[config.mk]
export PLATFORM = ihp-sg13g2
export DESIGN_NAME = wb_port_arbiter
export DESIGN_NICKNAME = d
export VERILOG_FILES = /design/src/rtl/wb_port_arbiter.sv
export SDC_FILE = /design/constraint.sdc
export NUM_CORES = 1
export LEC_CHECK = 0
export ABC_AREA = 1
export BUFFER_PORTS_ARGS = -buffer_cell sg13g2_buf_2
export CAP_MARGIN = 20
export CORE_ASPECT_RATIO = 1.75
export CORE_UTILIZATION = 56
export CTS_CLUSTER_SIZE = 4
export DETAILED_ROUTE_END_ITERATION = 16
export GPL_TIMING_DRIVEN = 0
export PLACE_DENSITY_LB_ADDON = 0.12
export SLEW_MARGIN = 5
export SYNTH_ARGS = -nofsm -noshare
export SYNTH_HDL_FRONTEND = slang
export SYNTH_SLANG_ARGS = --single-unit
[constraint.sdc]
create_clock -name clk -period 1.4 [get_ports clk]
set_input_delay 0.21 -clock clk [delete_from_list [all_inputs] [get_ports clk]]
set_output_delay 0.21 -clock clk [all_outputs]
set_load 0.01 [all_outputs]
[src/rtl/wb_port_arbiter.sv]
// Register-file write-port arbiter: pipeline writeback has absolute priority,
// MDU results are bypassed or buffered, with a pending-write scoreboard and starvation stall.
module wb_port_arbiter #(
  parameter int DEPTH        = 2,
  parameter int STARVE_LIMIT = 4,
  localparam int CW = $clog2(DEPTH + 1),
  localparam int PW = (DEPTH > 1) ? $clog2(DEPTH) : 1,
  localparam int SW = $clog2(STARVE_LIMIT + 1)
) (
  input  logic          clk,
  input  logic          reset,
  input  logic          pipe_reg_write_w,
  input  logic [4:0]    pipe_rd_w,
  input  logic [31:0]   pipe_result_w,
  input  logic          mdu_issue,
  input  logic [4:0]    mdu_issue_rd,
  input  logic          mdu_valid,
  output logic          mdu_ready,
  input  logic [4:0]    mdu_rd,
  input  logic [31:0]   mdu_result,
  output logic          rf_we,
  output logic [4:0]    rf_waddr,
  output logic [31:0]   rf_wdata,
  output logic          rf_src,
  output logic [31:0]   pending_mask,
  output logic [CW-1:0] buf_count,
  output logic          stall_req
);

  // MDU handshake: a result moves on the rising edge where mdu_valid and
  // mdu_ready are both high; the MDU holds rd/result stable until then, and
  // mdu_ready depends only on occupancy (no pop-through when full).

  logic [CW-1:0] count;
  logic [PW-1:0] wr_ptr, rd_ptr;
  logic [SW-1:0] starve_cnt;
  logic [31:0]   pending;
  logic [4:0]    fifo_rd   [DEPTH];
  logic [31:0]   fifo_data [DEPTH];

  logic pipe_grant, head_grant, bypass_grant, xfer, push, pop;
  logic [31:0] set_mask, clr_mask;

  function automatic logic [PW-1:0] next_ptr(input logic [PW-1:0] p);
    return (p == PW'(DEPTH - 1)) ? '0 : PW'(p + 1'b1);
  endfunction

  assign pipe_grant   = pipe_reg_write_w && (pipe_rd_w != 5'd0);
  assign head_grant   = !pipe_grant && (count != '0);
  assign mdu_ready    = !reset && (count < CW'(DEPTH));
  assign xfer         = mdu_valid && mdu_ready;
  assign bypass_grant = !pipe_grant && (count == '0) && xfer;
  assign push         = xfer && !bypass_grant;
  assign pop          = head_grant;

  assign buf_count    = count;
  assign pending_mask = pending;
  assign stall_req    = !reset && (starve_cnt >= SW'(STARVE_LIMIT));

  always_comb begin
    rf_we    = 1'b0;
    rf_waddr = 5'd0;
    rf_wdata = 32'd0;
    rf_src   = 1'b0;
    if (pipe_grant) begin
      rf_we    = 1'b1;
      rf_waddr = pipe_rd_w;
      rf_wdata = pipe_result_w;
    end else if (head_grant) begin
      rf_we    = (fifo_rd[rd_ptr] != 5'd0);
      rf_waddr = fifo_rd[rd_ptr];
      rf_wdata = fifo_data[rd_ptr];
      rf_src   = 1'b1;
    end else if (bypass_grant) begin
      rf_we    = (mdu_rd != 5'd0);
      rf_waddr = mdu_rd;
      rf_wdata = mdu_result;
      rf_src   = 1'b1;
    end
    if (reset) rf_we = 1'b0;
  end

  always_comb begin
    set_mask = '0;
    clr_mask = '0;
    if (mdu_issue && (mdu_issue_rd != 5'd0)) set_mask = 32'd1 << mdu_issue_rd;
    if (head_grant)        clr_mask = 32'd1 << fifo_rd[rd_ptr];
    else if (bypass_grant) clr_mask = 32'd1 << mdu_rd;
  end

  always_ff @(posedge clk or posedge reset) begin
    if (reset) begin
      count      <= '0;
      wr_ptr     <= '0;
      rd_ptr     <= '0;
      starve_cnt <= '0;
      pending    <= '0;
    end else begin
      if (push) wr_ptr <= next_ptr(wr_ptr);
      if (pop)  rd_ptr <= next_ptr(rd_ptr);
      case ({push, pop})
        2'b10:   count <= count + 1'b1;
        2'b01:   count <= count - 1'b1;
        default: count <= count;
      endcase
      // Set is applied after clear so a same-cycle reissue keeps the bit.
      pending <= ((pending & ~clr_mask) | set_mask) & ~32'd1;
      if ((count == '0) || head_grant)
        starve_cnt <= '0;
      else if (pipe_grant && (starve_cnt < SW'(STARVE_LIMIT)))
        starve_cnt <= starve_cnt + 1'b1;
    end
  end

  always_ff @(posedge clk) begin
    if (push) begin
      fifo_rd[wr_ptr]   <= mdu_rd;
      fifo_data[wr_ptr] <= mdu_result;
    end
  end

endmodule
[ihp-sg13g2_excerpts/config.mk]
# Some lines of ihp-sg13g2/config.mk
# A value set with ?= is a default, which the design's own settings replace.
export DONT_USE_CELLS += \
sg13g2_lgcp_1 \
sg13g2_sighold \
sg13g2_slgcp_1 \
sg13g2_dfrbp_2
export MIN_ROUTING_LAYER    ?= Metal2
export MAX_ROUTING_LAYER    ?= Metal5
[ihp-sg13g2_excerpts/tech.lef]
# Some lines of ihp-sg13g2/lef/sg13g2_tech.lef
LAYER Metal2
  TYPE ROUTING ;
  DIRECTION VERTICAL ;
  PITCH 0.48 ;
  WIDTH 0.20 ;
END Metal2
LAYER Metal3
  TYPE ROUTING ;
  DIRECTION HORIZONTAL ;
  PITCH 0.42 ;
  WIDTH 0.20 ;
END Metal3
LAYER Metal4
  TYPE ROUTING ;
  DIRECTION VERTICAL ;
  PITCH 0.48 ;
  WIDTH 0.20 ;
END Metal4
LAYER Metal5
  TYPE ROUTING ;
  DIRECTION HORIZONTAL ;
  PITCH 0.42 ;
  WIDTH 0.20 ;
END Metal5
# Some lines of ihp-sg13g2/lef/sg13g2_stdcell.lef
SITE CoreSite
  CLASS CORE ;
  SIZE 0.48 BY 3.78 ;
END CoreSite
[ihp-sg13g2_excerpts/setRC.tcl]
# Some lines of ihp-sg13g2/setRC.tcl
# Resistance in kohm and capacitance in pF, per um of wire. Final timing uses extracted values instead.
set_layer_rc -layer Metal2 -resistance 2.53519E-03 -capacitance 1.69121E-04
set_layer_rc -layer Metal3 -resistance 1.54329E-03 -capacitance 1.82832E-04
set_layer_rc -layer Metal4 -resistance 6.31424E-04 -capacitance 1.66454E-04
set_layer_rc -layer Metal5 -resistance 6.84051E-04 -capacitance 8.57431E-05
set_wire_rc -signal -resistance 2.07259E-03 -capacitance 1.73072E-04
set_wire_rc -clock -resistance 2.48603E-03 -capacitance 1.44812E-04
[ihp-sg13g2_excerpts/cells.lib]
/* An excerpt, not the whole library; the values are those that the flow read. Cells: for some kinds
   of gate, the type with the most instances after synthesis of run 1. It also covers part of the
   worst setup path after layout of run 1. Delay tables are given for some arcs of that path.
   Further tables are examples, with their first few index points only. Other cells, attributes and
   tables are omitted. */
/* ihp-sg13g2/lib/sg13g2_stdcell_typ_1p20V_25C.lib */
library (sg13g2_stdcell_typ_1p20V_25C) {
  delay_model : table_lookup;
  capacitive_load_unit (1,pf);
  leakage_power_unit : "1pW";
  time_unit : "1ns";
  voltage_unit : "1V";
  nom_temperature : 25;
  nom_voltage : 1.2;
  operating_conditions (sg13g2_stdcell_typ_1p20V_25C) {
    process : 1;
    temperature : 25;
    voltage : 1.2;
  }
  lu_table_template (TIMING_DELAY_7x7ds1) {
    variable_1 : input_net_transition;
    variable_2 : total_output_net_capacitance;
  }
  power_lut_template (passive_POWER_7x1ds1) {
    variable_1 : input_transition_time;
  }
  cell (sg13g2_buf_1) {
    area : 7.2576;
    cell_leakage_power : 110.317;
    pin (X) {
      direction : "output";
      function : "A";
    }
    pin (A) {
      direction : "input";
      capacitance : 0.00226339;
    }
  }
  cell (sg13g2_buf_16) {
    area : 45.36;
    pin (X) {
      direction : "output";
      function : "A";
      timing () {
        related_pin : "A";
        timing_sense : positive_unate;
        timing_type : combinational;
        cell_fall (TIMING_DELAY_7x7ds1) {
          index_1 ("0.0186, 0.0966, 0.174, 0.3294, 0.6408, 1.263, 2.5074");
          index_2 ("0.001, 0.3744, 0.624, 1.0368, 1.728, 2.88, 4.8");
          values ( \
            "0.0631229, 0.12956, 0.165312, 0.223308, 0.320019, 0.480939, 0.749005", \
            "0.100157, 0.167888, 0.203552, 0.261638, 0.358405, 0.519348, 0.78702", \
            "0.124746, 0.194519, 0.230303, 0.288416, 0.385101, 0.546034, 0.813954", \
            "0.160312, 0.234926, 0.270804, 0.328902, 0.425571, 0.586231, 0.854067", \
            "0.208986, 0.292811, 0.329244, 0.386726, 0.482565, 0.643289, 0.910704", \
            "0.26891, 0.367907, 0.406347, 0.464199, 0.560185, 0.719694, 0.985989", \
            "0.346639, 0.465055, 0.50836, 0.569306, 0.66554, 0.826143, 1.0922" \
          );
        }
      }
    }
    pin (A) {
      direction : "input";
      capacitance : 0.0170499;
    }
  }
  cell (sg13g2_dfrbpq_1) {
    area : 48.9888;
    cell_leakage_power : 510.516;
    pin (Q) {
      direction : "output";
      function : "IQ";
    }
    pin (CLK) {
      direction : "input";
      capacitance : 0.00276968;
      internal_power () {
        rise_power (passive_POWER_7x1ds1) {
          index_1 ("0.0186, 0.0966, 0.174");
          values ( \
            "0.0110468, 0.0106605, 0.0106869" \
          );
        }
      }
    }
    pin (D) {
      direction : "input";
      capacitance : 0.00141962;
    }
    pin (RESET_B) {
      direction : "input";
      capacitance : 0.00508666;
    }
    ff (IQ,IQN) {
      clear : "RESET_B'";
      clocked_on : "CLK";
      next_state : "D";
    }
  }
  cell (sg13g2_inv_1) {
    area : 5.4432;
    cell_leakage_power : 63.0032;
    pin (Y) {
      direction : "output";
      function : "!(A)";
    }
    pin (A) {
      direction : "input";
      capacitance : 0.00286745;
    }
  }
  cell (sg13g2_inv_8) {
    area : 18.144;
    pin (Y) {
      direction : "output";
      function : "!(A)";
      timing () {
        related_pin : "A";
        timing_sense : negative_unate;
        timing_type : combinational;
        cell_fall (TIMING_DELAY_7x7ds1) {
          index_1 ("0.0186, 0.0966, 0.174, 0.3294, 0.6408, 1.263, 2.5074");
          index_2 ("0.001, 0.1872, 0.312, 0.5184, 0.864, 1.44, 2.4");
          values ( \
            "0.0159371, 0.0723144, 0.107146, 0.164706, 0.26106, 0.421597, 0.689141", \
            "0.0310848, 0.117886, 0.155919, 0.214725, 0.311194, 0.471667, 0.73927", \
            "0.0387197, 0.151832, 0.196554, 0.260868, 0.359994, 0.520693, 0.788143", \
            "0.0482215, 0.202612, 0.260273, 0.338249, 0.449549, 0.617043, 0.885419", \
            "0.0610033, 0.277622, 0.355669, 0.458757, 0.597622, 0.791836, 1.07819", \
            "0.0778976, 0.381385, 0.493128, 0.634615, 0.822966, 1.07065, 1.41234", \
            "0.0993741, 0.516814, 0.678424, 0.88408, 1.14375, 1.48657, 1.93235" \
          );
        }
      }
    }
    pin (A) {
      direction : "input";
      capacitance : 0.0224507;
    }
  }
  cell (sg13g2_nand2_1) {
    area : 7.2576;
    cell_leakage_power : 81.2456;
    pin (Y) {
      direction : "output";
      function : "!(A*B)";
    }
    pin (A) {
      direction : "input";
      capacitance : 0.00288593;
    }
    pin (B) {
      direction : "input";
      capacitance : 0.00297812;
    }
  }
  cell (sg13g2_o21ai_1) {
    area : 9.072;
    cell_leakage_power : 126.64;
    pin (Y) {
      direction : "output";
      function : "!((A1+A2)*B1)";
    }
    pin (A1) {
      direction : "input";
      capacitance : 0.00337155;
    }
    pin (A2) {
      direction : "input";
      capacitance : 0.0033406;
    }
    pin (B1) {
      direction : "input";
      capacitance : 0.00320963;
    }
  }
}
==> Word level (Yosys, flattened, before mapping) <==
Memories as Yosys holds them, arrays and structs flattened.
Cells that the tools add are included.
{ "classes": {"n_addsub": 5, "magnitude_cmp": 3, "eq_ne": 2, "shifts": 3, "mux": 23, "bitwise_logic": 3, "reduce_logical": 22} }
{ "op_table": {"columns": ["cell", "count"], "rows": [
  ["$mux W32", 6],
  ["$shl A1 B5 Y32 const A", 3],
  ["$and A32 B32 Y32", 1],
  ["$not A32 Y32", 1],
  ["$or A32 B32 Y32", 1],
  ["$reduce_bool A5 Y1", 4],
  ["$mux W5", 3],
  ["$mux W1", 11],
  ["$logic_and A1 B1 Y1", 10],
  ["$mux W3", 2],
  ["$reduce_bool A2 Y1", 3],
  ["$pmux W2 S2", 1],
  ["$add A3 B1 Y3 const B", 1],
  ["$ge A3 B3 Y1 const B", 1],
  ["$logic_not A1 Y1", 3],
  ["$lt A3 B3 Y1 const B", 1],
  ["$add A1 B1 Y1 const B", 2],
  ["$add A2 B1 Y2 const B", 1],
  ["$eq A2 B1 Y1 const B", 1],
  ["$eq A2 B2 Y1 const B", 1],
  ["$logic_not A2 Y1", 1],
  ["$lt A2 B2 Y1 const B", 1],
  ["$sub A2 B1 Y2 const B", 1],
  ["$logic_or A1 B1 Y1", 1]
]} }
{ "word_totals": {"reg_bits": 38, "mem_bits_rw": 74, "inputBits": 84, "mem_count": 2} }
{ "memory_table": {"columns": ["memory", "words", "width", "rd", "rd_ports_with_merged_regs", "write_ports", "line_no", "text"], "rows": [
  ["fifo_data", 2, 32, 1, 0, 1, "39", "logic [31:0] fifo_data [DEPTH];"],
  ["fifo_rd", 2, 5, 1, 0, 1, "38", "logic [4:0] fifo_rd [DEPTH];"]
]} }

==> Depth between registers and ports, before layout <==
Gate-level depths: netlist of run 1.
{ "logic_depth": {"ltp_word": 10, "ltp_mapped": 11, "depth_no_buf": 9} }

==> Worst setup path after synthesis of run 1 <==
No wires, ideal clock.
{ "synth_path": {"path_type": "register to output", "from": "register count[1], in the netlist buf_count[1]", "to": "output rf_waddr[2]", "arrival_ps": 927, "required_time_ps": 1190, "path_slack_ps": 263, "path_stages_with_launch": 10, "path_cell_list": "dfrbpq_1 -> nor2_2 -> nand2_2 -> nor2_2 -> buf_4 -> nand2_2 -> inv_2 -> buf_2 -> nand2_1 -> nand3_1"} }
{ "synth_via": {"elab_chain_len": 7, "elab_cells_between_ends": 11, "classes_between": "order compare (1); mux (3); reduce/logical (7)"} }
{ "synth_lines": {"columns": ["item", "line_no", "text"], "rows": [
  ["from (decl)", "34", "logic [CW-1:0] count;"],
  ["from (signal assigned)", "102", "2'b10: count <= count + 1'b1;"],
  ["from (signal assigned)", "103", "2'b01: count <= count - 1'b1;"],
  ["from (signal assigned)", "104", "default: count <= count;"],
  ["$lt A2 B2 Y1", "50", "assign mdu_ready = !reset && (count < CW'(DEPTH));"],
  ["$logic_and A1 B1 Y1", "50", null],
  ["net mdu_ready", "18", "output logic mdu_ready,"],
  ["$logic_and A1 B1 Y1", "51", "assign xfer = mdu_valid && mdu_ready;"],
  ["$logic_and A1 B1 Y1", "52", "assign bypass_grant = !pipe_grant && (count == '0) && xfer;"],
  ["$mux W5", "74", "end else if (bypass_grant) begin"],
  ["$mux W5", "69", "end else if (head_grant) begin"],
  ["$mux W5", "65", "if (pipe_grant) begin"],
  ["to (decl)", "22", "output logic [4:0] rf_waddr,"]
]} }
The timed path passes the listed nets, and every way through them passes these cells.

==> Final worst setup path of run 1 <==
{ "layout_path": {"from": "register rd_ptr", "to": "register pending[16], in the netlist pending_mask[16]"} }
{ "layout_via": {"elab_chain_len": 6} }
{ "layout_lines": {"columns": ["item", "line_no", "text"], "rows": [
  ["from (decl)", "35", "logic [PW-1:0] wr_ptr, rd_ptr;"],
  ["from (signal assigned)", "100", "if (pop) rd_ptr <= next_ptr(rd_ptr);"],
  ["$mem_v2 Z2 W5", null, null],
  ["$shl A1 B5 Y32", "87", "if (head_grant) clr_mask = 32'd1 << fifo_rd[rd_ptr];"],
  ["$mux W32", "87", null],
  ["$not A32 Y32", "107", "pending <= ((pending & ~clr_mask) | set_mask) & ~32'd1;"],
  ["$and A32 B32 Y32", "107", null],
  ["$or A32 B32 Y32", "107", null],
  ["to (signal assigned)", "107", null],
  ["to (decl)", "37", "logic [31:0] pending;"]
]} }
No other way between the ends.
A chain may end at the register's enable or synchronous reset.

==> Use of the excerpt's cells after synthesis of run 1 <==
{ "synth_cells_by_type": {"columns": ["cell", "count", "total_area_um2"], "rows": [
  ["nand2_1", 294, 2133.7],
  ["dfrbpq_1", 112, 5486.7],
  ["o21ai_1", 107, 970.7],
  ["inv_1", 94, 511.7],
  ["buf_1", 27, 196.0],
  ["other types (19)", 268, 2850.4],
  ["all cells", 902, 12149.2]
]} }

==> Slew, load and delay along the final worst setup path of run 1 <==
Loads are pin plus wire capacitance. Wire resistance can move a delay away from a plain table lookup.
{ "layout_launch": {"path_type": "register to register", "launch_clock_arrival_ns": 0.2937} }
{ "layout_path_arcs": {"columns": ["cell", "pins", "edge_in_out", "wire_delay_in_ns", "input_transition_ns", "fanout", "load_cap_pF", "cell_delay_ns", "t_out_ns"], "rows": [
  ["dfrbpq_2", "CLK -> Q", "rise -> fall", 0.0000, 0.0302, 2, 0.0178, 0.1952, 0.4889],
  ["buf_8", "A -> X", "fall -> fall", 0.0002, 0.0401, 2, 0.0238, 0.0813, 0.5704],
  ["buf_16", "A -> X", "fall -> fall", 0.0002, 0.0247, 8, 0.0380, 0.0725, 0.6431],
  ["o21ai_1", "A1 -> Y", "fall -> rise", 0.0003, 0.0230, 1, 0.0062, 0.1048, 0.7482],
  ["buf_4", "A -> X", "rise -> rise", 0.0001, 0.0956, 3, 0.0320, 0.1374, 0.8858],
  ["inv_8", "A -> Y", "rise -> fall", 0.0005, 0.0492, 2, 0.0237, 0.0301, 0.9164],
  ["buf_16", "A -> X", "fall -> fall", 0.0003, 0.0199, 2, 0.0137, 0.0660, 0.9826],
  ["nand3_1", "C -> Y", "fall -> rise", 0.0003, 0.0187, 1, 0.0048, 0.0422, 1.0252],
  ["buf_4", "A -> X", "rise -> rise", 0.0000, 0.0423, 2, 0.0181, 0.0974, 1.1227],
  ["buf_1", "A -> X", "rise -> rise", 0.0006, 0.0352, 1, 0.0035, 0.0640, 1.1873],
  ["buf_1", "A -> X", "rise -> rise", 0.0000, 0.0246, 1, 0.0041, 0.0614, 1.2487],
  ["buf_1", "A -> X", "rise -> rise", 0.0000, 0.0265, 1, 0.0039, 0.0616, 1.3103],
  ["buf_1", "A -> X", "rise -> rise", 0.0000, 0.0258, 1, 0.0039, 0.0613, 1.3716],
  ["buf_1", "A -> X", "rise -> rise", 0.0000, 0.0258, 1, 0.0050, 0.0644, 1.4361],
  ["buf_1", "A -> X", "rise -> rise", 0.0001, 0.0299, 1, 0.0040, 0.0632, 1.4993],
  ["buf_1", "A -> X", "rise -> rise", 0.0000, 0.0262, 1, 0.0084, 0.0744, 1.5738],
  ["buf_1", "A -> X", "rise -> rise", 0.0001, 0.0428, 1, 0.0116, 0.0911, 1.6651],
  ["inv_2", "A -> Y", "rise -> fall", 0.0002, 0.0560, 1, 0.0088, 0.0370, 1.7023],
  ["nand2_2", "B -> Y", "fall -> rise", 0.0001, 0.0251, 1, 0.0071, 0.0355, 1.7379],
  ["nand3_1", "A -> Y", "rise -> fall", 0.0001, 0.0418, 1, 0.0049, 0.0760, 1.8140],
  ["nand2_1", "A -> Y", "fall -> rise", 0.0000, 0.0670, 1, 0.0020, 0.0392, 1.8532]
]} }
{ "layout_path_end": {"arrival_ns": 1.8533, "required_time_ns": 1.5747, "path_slack_ns": -0.2785} }

==> metrics.txt, run 1 <==
pwr dens 916 nW/um^2; Buffers on Ports 151; worst hold-check path type input port to register; CP Launch Type register; final worst setup slack -0.279 ns; post-route cell area 16700 um^2; max-fanout violation count 1; worst path cell trace buf_8 > buf_16 > o21ai_1 > buf_4 > inv_8 > buf_16 > nand3_1 > buf_4 > buf_1 > buf_1 > buf_1 > buf_1 > buf_1 > buf_1 > buf_1 > buf_1 > inv_2 > nand2_2 > nand3_1 > nand2_1; VDD IR max 25.1 mV; TritonCTS Sinks 112; n_taps 0; # nets final 1338; Total GRT Usage 13.0%; Antenna Nets Post-Route 0; CTS tree done; highest fanout seen on the critical path 8; cts bufs inserted 17; drt first pass iters 5; max incr delay on CP 0.20 ns; syn_area_per_cell 13.5 um^2; Core Area 21400 um^2; number of remaining DRC errors 0; failing checks fanout limit, setup timing; Data required, critical path 1.57 ns; hold buffer count at cts 0; first-pass GRT wire length 47.9 mm; # rows 51; RSZ-0062 raised after global routing true; status finished, violations left; Ys Warns 1; mux share of post-synthesis cell area 0%; Max Cap Viol 0; htree depth 4; largest family of logic cells by synthesized area simple AND/OR/NAND/NOR gates; Final period util 120%; min Tclk post-route 1.68 ns; Starting Density 56.8%; initial antenna violation count 0; Final Max Tran Viols 0; XOR/XNOR share of the synthesized area 0.358%; critical path capture point type register; top cell family by delay on the critical path buffers and inverters; number of distinct library cells after synthesis 24; Chip Width 146 um; Worst Max-Slew Pin Slew 0.470 ns; Die Area 33600 um^2; GRT overflow 0; largest net degree at the start of global routing 17; slowest CP cell dfrbpq_2; IO Count 159; Synth Register Bits 112; Cell Area, Synth 12100 um^2; fmax 596 MHz; Vias/cell 5.90; area grow syn2layout 37.8%; routability congestion estimate 0.527; Top cell by count, worst path buf_1; Wirelength per Cell 26.2 um; Crit Path Category register to register; number of antenna diodes 0; overall via count from detail_route 7393; routed wire length 32.8 mm; Synth Instances 902; 1st-iter DRT viols 560; area post-placement 14500 um^2; # setup viols final 39; post-DP HPWL 25.0 mm; worst path bufs/invs 15; CTS Root Cell buf_8; Die H 230 um; Final Hold Fails 0; simple-gate share of the synthesized area 35.1%; clk slew on worst S/H paths 0.03 ns; Max Buffers Root-to-Sink 2; Power, Total 15.3 mW; Final Skew 0.00505 ns; compound-gate portion of the synthesized area 8.51%; normalized max-slew margin 81.3%; share of layout cells above drive strength 1 27.2%; vias in the first global route 6849; Lkg Pwr 419 nW; later-pin clock latency in the skew report 0.30 ns; Seq/Total Area, Yosys 45.2%; crit path DAT 1.85 ns
==> placed cells by master, fill, tap and decap left out, types with 7 or more instances in the layout <==
master    count
nor3_2       13
nand2_1     259
nor3_1       16
a21oi_1       7
tiehi        74
o21ai_1     107
dfrbpq_1    110
buf_1        83
buf_8        35
nand2_2      51
nor2_2       11
buf_2       172
buf_4        17
nand3_1      99
nor2_1       21
inv_1        90
buf_16       31
nand4_1      32
==> final timing paths <==
check | to | cells after the start | slack (ns) | startpoint
setup / recovery | pending_mask[16] | 20 | -0.28 | rd_ptr
hold / removal | fifo_data[1][6] | 3 | 0.1 | mdu_result[6]
setup reg to reg | pending_mask[16] | 20 | -0.28 | rd_ptr
hold reg to reg | pending_mask[30] | 2 | 0.29 | pending_mask[30]
max in group asynchronous | pending_mask[31] | 5 | 0.30 | reset
min in group asynchronous | rd_ptr | 2 | 0.24 | reset
==> cells in the mapped netlist (all sizes together) <==
library cell / number / area share [%]
o21ai: 107 / 8.0
nor3: 29 / 2.9
inv: 98 / 4.5
nor2b: 5 / 0.40
buf: 61 / 6.3
xnor2: 3 / 0.36
nor4: 4 / 0.36
nand2b: 1 / 0.075
nand2: 310 / 19
nand3: 99 / 7.4
tielo: 1 / 0.060
dfrbpq: 112 / 45
nor2: 32 / 2.1
nand4: 32 / 2.9
a21oi: 7 / 0.52
tiehi: 1 / 0.060
==> timing repair <==
action,4_1_cts,5_1_grt
endpoints found under the setup margin,137,125
setup buffers,42,19
resized for setup,150,49
pin swaps,41,55
==> metrics by stage <==
| stage | hold WS [ns] | setup WS, ns | setup TNS, ns | instances | utilization [%] |
|---|---|---|---|---|---|
| floorplan | 0.277 | 0.263 | 0 | 975 | - |
| global placement | 0.281 | -0.0889 | -3.22 | 1126 | 65.7 |
| detailed placement | 0.285 | -0.553 | -53.76 | 1189 | 67.9 |
| CTS | 0.0719 | -0.213 | -5.87 | 1240 | 76.7 |
| global route | 0.0757 | -0.346 | -9.31 | 1252 | 78.3 |
| finish | 0.0969 | -0.279 | -5.73 | 1252 | 78.3 |
==> cells by family after synthesis <==
logic type      after synthesis
xor+xnor                      3
compound gates              114
other cells                   2
simple gates                512
buf+inv                     159
flops                       112
==> final cells by class <==
cell class / count / area (um^2)
Sequential cell: 112 / 5490
Multi-Input combinational cell: 629 / 5490
Fill cell: 959 / 4630
Timing Repair Buffer: 262 / 2890
Buffer: 59 / 998
Clock buffer: 17 / 749
Inverter: 98 / 581
Tie cell: 75 / 544
==> sequential cells by signal (all words and copies together) (netlist names) <==
| signal | cells |
|---|---|
| starve_cnt | 3 |
| buf_count | 2 |
| pending_mask | 31 |
| fifo_data | 64 |
| fifo_rd | 10 |
| wr_ptr | 1 |
| rd_ptr | 1 |
==> power breakdown <==
part | switching (mW) | internal [mW]
logic | 3.12 | 2.75
registers | 0.418 | 6.42
clock network | 0.917 | 1.71
total | 4.46 | 10.9
==> worst reg2reg max path: stages, from the launching register on <==
cell and delay, ns:
dfrbpq_2 0.20, buf_8 0.08, buf_16 0.07, o21ai_1 0.11, buf_4 0.14, inv_8 0.03
buf_16 0.07, nand3_1 0.04, buf_4 0.10, buf_1 0.06, buf_1 0.06, buf_1 0.06
buf_1 0.06, buf_1 0.06, buf_1 0.06, buf_1 0.07, buf_1 0.09, inv_2 0.04
nand2_2 0.04, nand3_1 0.08, nand2_1 0.04
==> routing by layer <==
| layer | vias up | GRT usage, % | wire [um] |
|---|---|---|---|
| Metal4 | 2 | 1.88 | 3070 |
| Metal3 | 361 | 15.6 | 11700 |
| Metal5 | - | 0 | 16 |
| Metal1 | 3636 | - | - |
| Metal2 | 3394 | 37.7 | 17900 |
No activity file was read; power rests on OpenSTA's default activity.
==> run 2, diff against run 1 <==
--- a/config.mk
+++ b/config.mk
@@ -14,6 +14,7 @@
 export DETAILED_ROUTE_END_ITERATION = 16
 export GPL_TIMING_DRIVEN = 0
 export PLACE_DENSITY_LB_ADDON = 0.12
+export SKIP_LAST_GASP = 1
 export SLEW_MARGIN = 5
 export SYNTH_ARGS = -nofsm -noshare
 export SYNTH_HDL_FRONTEND = slang
==> run 2 against run 1 <==
The flow still finishes with violations (fanout limit, setup timing). Critical endpoint unchanged. Cell count about the same. Highest routed layer unchanged. Non-clock buffer count decreased by 1. Clock power about the same. Clock skew about the same. Die area unchanged. Routed wire length increased by 0.47%. Largest power group unchanged. Sequential share of layout area about the same. Register-to-register slack about the same. Fmax decreased by 0.67%. Core utilization decreased by 0.076 points. Sequential cell count unchanged.
==> metrics.txt, run 2 (synthesis results as in run 1) <==
critical path capture point type register (unchanged); Top cell by count, worst path buf_1 (unchanged); max reg flops 64 (unchanged); htree depth 4 (unchanged); number of antenna diodes 0 (unchanged); hold depth 3 (unchanged); fmax 592 MHz (was 596 MHz); commonest non-fill, non-tap cell in the layout nand2_1 (unchanged); n_taps 0 (unchanged); Final Skew 0.00507 ns (was 0.00505 ns); most frequent cells in the layout nand2_1 (261), buf_2 (172), dfrbpq_1 (110), o21ai_1 (107), nand3_1 (99) (was nand2_1 (259), buf_2 (172), dfrbpq_1 (110), o21ai_1 (107), nand3_1 (99)); VDD IR max 25.1 mV (about the same); hold_sp mdu_result[6] (unchanged); post-DP HPWL 25.0 mm (unchanged); Worst Max-Slew Pin Slew 0.457 ns (was 0.470 ns); worst hold-check path type input port to register (unchanged); pwr dens 917 nW/um^2 (was 916 nW/um^2); hold buffer count at cts 0 (unchanged); R2R Path End pending_mask[16] (unchanged); Fin Setup TNS -5.74 ns (was -5.73 ns); CTS Root Cell buf_8 (unchanged); worst path bufs/invs 15 (unchanged); cts bufs inserted 17 (unchanged); Final period util 121% (was 120%); fin util 78.3% (about the same); Crit Path Category register to register (unchanged); crit path DAT 1.87 ns (was 1.85 ns); # setup viols final 39 (unchanged); hold endpoint fifo_data[1][6] (unchanged); CP Launch Type register (unchanged); worst path cell trace buf_8 > buf_16 > o21ai_1 > buf_4 > inv_8 > buf_16 > nand3_1 > buf_4 > buf_1 > buf_1 > buf_1 > buf_1 > buf_1 > buf_1 > buf_1 > buf_1 > inv_1 > nand2_1 > nand3_1 > nand2_1 (was buf_8 > buf_16 > o21ai_1 > buf_4 > inv_8 > buf_16 > nand3_1 > buf_4 > buf_1 > buf_1 > buf_1 > buf_1 > buf_1 > buf_1 > buf_1 > buf_1 > inv_2 > nand2_2 > nand3_1 > nand2_1); number of remaining DRC errors 0 (unchanged); later-pin clock latency in the skew report 0.30 ns (about the same); Die H 230 um (unchanged); first-pass GRT wire length 47.9 mm (about the same); Max Buffers Root-to-Sink 2 (unchanged); Metal4 routed WL 3.22 mm (was 3.07 mm); largest net degree at the start of global routing 17 (unchanged); TritonCTS Sinks 112 (unchanged); highest fanout seen on the critical path 8 (unchanged); Largest Register fifo_data (unchanged); Non-Filler Instances 1251 (was 1252); IO Count 159 (unchanged); vias in the first global route 6849 (unchanged); post-route cell area 16700 um^2 (about the same); overall via count from detail_route 7378 (was 7393); Top Metal Used Metal5 (unchanged); normalized max-slew margin 81.8% (was 81.3%); area post-placement 14500 um^2 (unchanged); Buffers on Ports 151 (unchanged); 1st-iter DRT viols 583 (was 560); Worst R2R Start rd_ptr (unchanged); CTS tree done (unchanged); R2R setup slack -0.29 ns (was -0.28 ns); Final Max Tran Viols 0 (unchanged); # rows 51 (unchanged); max-fanout violation count 1 (unchanged); Total GRT Usage 13.0% (about the same); status finished, violations left (unchanged); Lkg Pwr 421 nW (was 419 nW); Reg2Reg Depth 20 (unchanged); top cell family by delay on the critical path buffers and inverters (unchanged); Final Hold Fails 0 (unchanged); Starting Density 56.8% (unchanged); # nets final 1337 (was 1338); routability congestion estimate 0.527 (unchanged); Data required, critical path 1.58 ns (was 1.57 ns); drt first pass iters 4 (was 5); routed wire length 32.9 mm (was 32.8 mm); RSZ-0062 raised after global routing true (unchanged); clk slew on worst S/H paths 0.03 ns (about the same); WL Metal2 17.9 mm (about the same); Metal3 wire length 11.8 mm (was 11.7 mm); Chip Width 146 um (unchanged); Max Cap Viol 0 (unchanged); Core Area 21400 um^2 (unchanged); share of layout cells above drive strength 1 27.0% (was 27.2%); min Tclk post-route 1.69 ns (was 1.68 ns); max incr delay on CP 0.20 ns (about the same); Vias/cell 5.90 (about the same); initial antenna violation count 0 (unchanged); Antenna Nets Post-Route 0 (unchanged); Wirelength per Cell 26.3 um (was 26.2 um); area grow syn2layout 37.7% (was 37.8%); failing checks fanout limit, setup timing (unchanged); GRT overflow 0 (unchanged); slowest CP cell dfrbpq_2 (unchanged); final worst setup slack -0.290 ns (was -0.279 ns); Die Area 33600 um^2 (unchanged); placed cell count 1189 (unchanged)
==> run 2: cell types whose count changed in the layout (fill, tap and decap cells not counted) <==
cell / delta
inv_2: -1
nand2_2: -2
nand2_1: +2
inv_1: +1
buf_1: -1
==> run 2: metrics by stage <==
step / setup slack (ns) / total power, mW / hold slack, ns
floorplan: 0.263 / 9.54 / 0.277
global placement: -0.0889 / 11.0 / 0.281
detailed placement: -0.553 / 11.3 / 0.285
CTS: -0.213 / 14.9 / 0.0719
global route: -0.352 / 16.0 / 0.0755
finish: -0.290 / 15.3 / 0.0946
==> run 2: cell type report <==
type | count | area (um^2)
Timing Repair Buffer | 261 | 2890
Clock buffer | 17 | 749
Buffer | 59 | 998
Fill cell | 952 | 4640
Multi-Input combinational cell | 629 | 5480
Inverter | 98 | 579
Tie cell | 75 | 544
Sequential cell | 112 | 5490
==> run 2: worst max path at each step <==
stage	from	end	slack, ns	cells past startpoint
global placement	pipe_rd_w[1]	rf_wdata[2]	-0.09	10
finish	rd_ptr	pending_mask[16]	-0.29	20
CTS	rd_ptr	rf_we	-0.21	13
floorplan	buf_count[1]	rf_waddr[2]	0.26	9
detailed placement	pipe_rd_w[1]	rf_wdata[24]	-0.55	14
global route	rd_ptr	pending_mask[16]	-0.35	20
==> run 2: worst min-delay path, stage by stage <==
cell and delay (ns):
buf_2 0.07, nand2_1 0.04, o21ai_1 0.04
==> run 2: repair_timing <==
action,in CTS,in global routing
resized for setup,146,50
setup buffers,42,16
pin swaps,40,53
endpoints found under the setup margin,137,125
==> run 2: routing by layer <==
| metal | track usage (%) | vias up |
|---|---|---|
| Metal5 | 0 | - |
| Metal4 | 1.88 | 4 |
| Metal3 | 15.6 | 389 |
| Metal2 | 37.7 | 3351 |
| Metal1 | - | 3634 |
==> run 2: report_power, final <==
part / switching [mW] / internal [mW] / total [mW]
clock: 0.922 / 1.71 / 2.63
sequential: 0.415 / 6.42 / 6.83
combinational: 3.13 / 2.74 / 5.87
==> run 3, diff against run 2 <==
--- a/config.mk
+++ b/config.mk
@@ -6,7 +6,7 @@
 export NUM_CORES = 1
 export LEC_CHECK = 0
 export ABC_AREA = 1
-export BUFFER_PORTS_ARGS = -buffer_cell sg13g2_buf_2
+export BUFFER_PORTS_ARGS = -buffer_cell sg13g2_buf_4
 export CAP_MARGIN = 20
 export CORE_ASPECT_RATIO = 1.75
 export CORE_UTILIZATION = 56
==> run 3 against run 2 <==
The run still ends with fanout limit, setup timing unresolved. Register-to-register slack improved by 0.30 ns. Core utilization increased by 4.6 points. Count of clock-buffer cells in the layout stayed put. Non-clock buffer count grew 6. Highest routed layer unchanged.
==> metrics.txt, run 3 (synthesis results as in run 1) <==
WL Metal2 18.8 mm (was 17.9 mm); overall via count from detail_route 7697 (was 7378); Max Buffers Root-to-Sink 2 (unchanged); Starting Density 56.8% (unchanged); later-pin clock latency in the skew report 0.30 ns (about the same); # nets final 1343 (was 1337); Power, Total 16.3 mW (was 15.3 mW); # rows 51 (unchanged); htree depth 4 (unchanged); CTS tree done (unchanged); pwr dens 919 nW/um^2 (was 917 nW/um^2); Max Cap Viol 0 (unchanged); Final Max Tran Viols 0 (unchanged); worst hold-check path type input port to register (unchanged); Die Area 33600 um^2 (unchanged); Worst Max-Slew Pin Slew 0.469 ns (was 0.457 ns); switch share 29.2% (was 29.1%); Clk pwr share 16.2% (was 17.2%); n_taps 0 (unchanged); failing checks fanout limit, setup timing (unchanged); Hold Worst Slack 0.0794 ns (was 0.0946 ns); number of remaining DRC errors 0 (unchanged); max-fanout violation count 1 (unchanged); Top Metal Used Metal5 (unchanged); highest fanout seen on the critical path 8 (unchanged); routability congestion estimate 0.532 (was 0.527); Final Skew 0.00462 ns (was 0.00507 ns); most frequent cells in the layout nand2_1 (265), buf_4 (161), dfrbpq_1 (109), o21ai_1 (107), nand3_1 (99) (was nand2_1 (261), buf_2 (172), dfrbpq_1 (110), o21ai_1 (107), nand3_1 (99)); commonest non-fill, non-tap cell in the layout nand2_1 (unchanged); final worst setup slack -0.207 ns (was -0.290 ns); Crit Path Category register to output pin (was register to register); switching power total 4.75 mW (was 4.47 mW); Wirelength per Cell 28.4 um (was 26.3 um); CP Launch Type register (unchanged); Metal3 wire length 12.3 mm (was 11.8 mm); Metal4 routed WL 4.58 mm (was 3.22 mm); hold buffer count at cts 0 (unchanged); hold depth 3 (unchanged); Die H 230 um (unchanged); Reg2Reg Depth 13 (was 20); Chip Width 146 um (unchanged); status finished, violations left (unchanged); normalized max-slew margin 81.3% (was 81.8%); cts bufs inserted 17 (unchanged); CTS Root Cell buf_8 (unchanged); IO Count 159 (unchanged); crit path DAT 1.40 ns (was 1.87 ns); Vias/cell 6.12 (was 5.90); Buffers on Ports 151 (unchanged); share of layout cells above drive strength 1 26.7% (was 27.0%); number of antenna diodes 0 (unchanged); Largest Register fifo_data (unchanged); Data required, critical path 1.19 ns (was 1.58 ns); clk slew on worst S/H paths 0.03 ns (about the same); VDD IR max 17.1 mV (was 25.1 mV); RSZ-0062 raised after global routing true (unchanged); routed wire length 35.7 mm (was 32.9 mm); Internal 11.5 mW (was 10.9 mW); # setup viols final 37 (was 39); TritonCTS Sinks 112 (unchanged); Final period util 115% (was 121%); drt first pass iters 5 (was 4); initial antenna violation count 0 (unchanged); Core Area 21400 um^2 (unchanged); post-DP HPWL 25.7 mm (was 25.0 mm); GRT overflow 0 (unchanged); Total GRT Usage 13.5% (was 13.0%); Lkg Pwr 401 nW (was 421 nW); logic gate share of total power 41.3% (was 38.3%); fmax 622 MHz (was 592 MHz); first-pass GRT wire length 49.9 mm (was 47.9 mm); Flop pwr share 42.5% (was 44.6%); largest net degree at the start of global routing 17 (unchanged); area grow syn2layout 45.8% (was 37.7%); Antenna Nets Post-Route 0 (unchanged); 1st-iter DRT viols 738 (was 583); vias in the first global route 6957 (was 6849); max reg flops 64 (unchanged); critical path capture point type output pin (was register); min Tclk post-route 1.61 ns (was 1.69 ns); Final Hold Fails 0 (unchanged)
run 3: routing by layer:
layer   GRT usage [%]  vias up
Metal5              0        -
Metal4           2.56        6
Metal2           38.9     3564
Metal1              -     3649
Metal3           15.9      478
run 3: metrics by stage:
step	util [%]	worst slack (ns)	TNS (ns)	instance area, um^2	cells
finish	82.9	-0.207	-5.25	17700	1257
global route	82.9	-0.321	-9.15	17700	1257
CTS	80.5	-0.211	-6.13	17200	1248
detailed placement	71.7	-0.572	-55.13	15300	1189
global placement	69.6	-0.0841	-2.46	14900	1126
floorplan	-	0.263	0	12700	975
run 3: worst max-delay path, cell delays in order, from the launching register on:
cell	delay, ns
dfrbpq_2	0.19
buf_8	0.08
buf_16	0.07
buf_8	0.07
buf_16	0.07
buf_16	0.09
buf_16	0.08
buf_16	0.07
o21ai_1	0.09
nand2_1	0.06
nand3_1	0.08
buf_4	0.12
run 3: final cells by class:
type,count,area [um^2]
Multi-Input combinational cell,629,5470
Sequential cell,112,5490
Fill cell,817,3660
Inverter,98,572
Buffer,57,1040
Tie cell,75,544
Clock buffer,17,749
Timing Repair Buffer,269,3850
run 3: worst paths after layout:
kind	from	endpoint	slack, ns
setup / recovery	rd_ptr	rf_wdata[25]	-0.21
hold / removal	mdu_result[21]	fifo_data[1][21]	0.08
setup reg to reg	buf_count[1]	fifo_data[0][15]	0.01
hold reg to reg	pending_mask[28]	pending_mask[28]	0.30
max in group asynchronous	reset	pending_mask[1]	0.30
min in group asynchronous	reset	rd_ptr	0.23
run 3: power by group through the flow:
stage          clock network [mW]  logic, mW  registers (mW)
6_report                     2.63       6.72            6.92
5_1_grt                      2.76       7.22            7.02
4_1_cts                      2.63       6.05            6.86
3_5_place_dp                    0       4.87            6.88
3_3_place_gp                    0       4.58            6.85
2_1_floorplan                   0       2.68            6.86
run 3: timing repair:
item,in CTS,in global routing
resized for setup,126,74
endpoints found under the setup margin,135,119
gates cloned,0,0
setup buffers,48,45
pin swaps,31,64
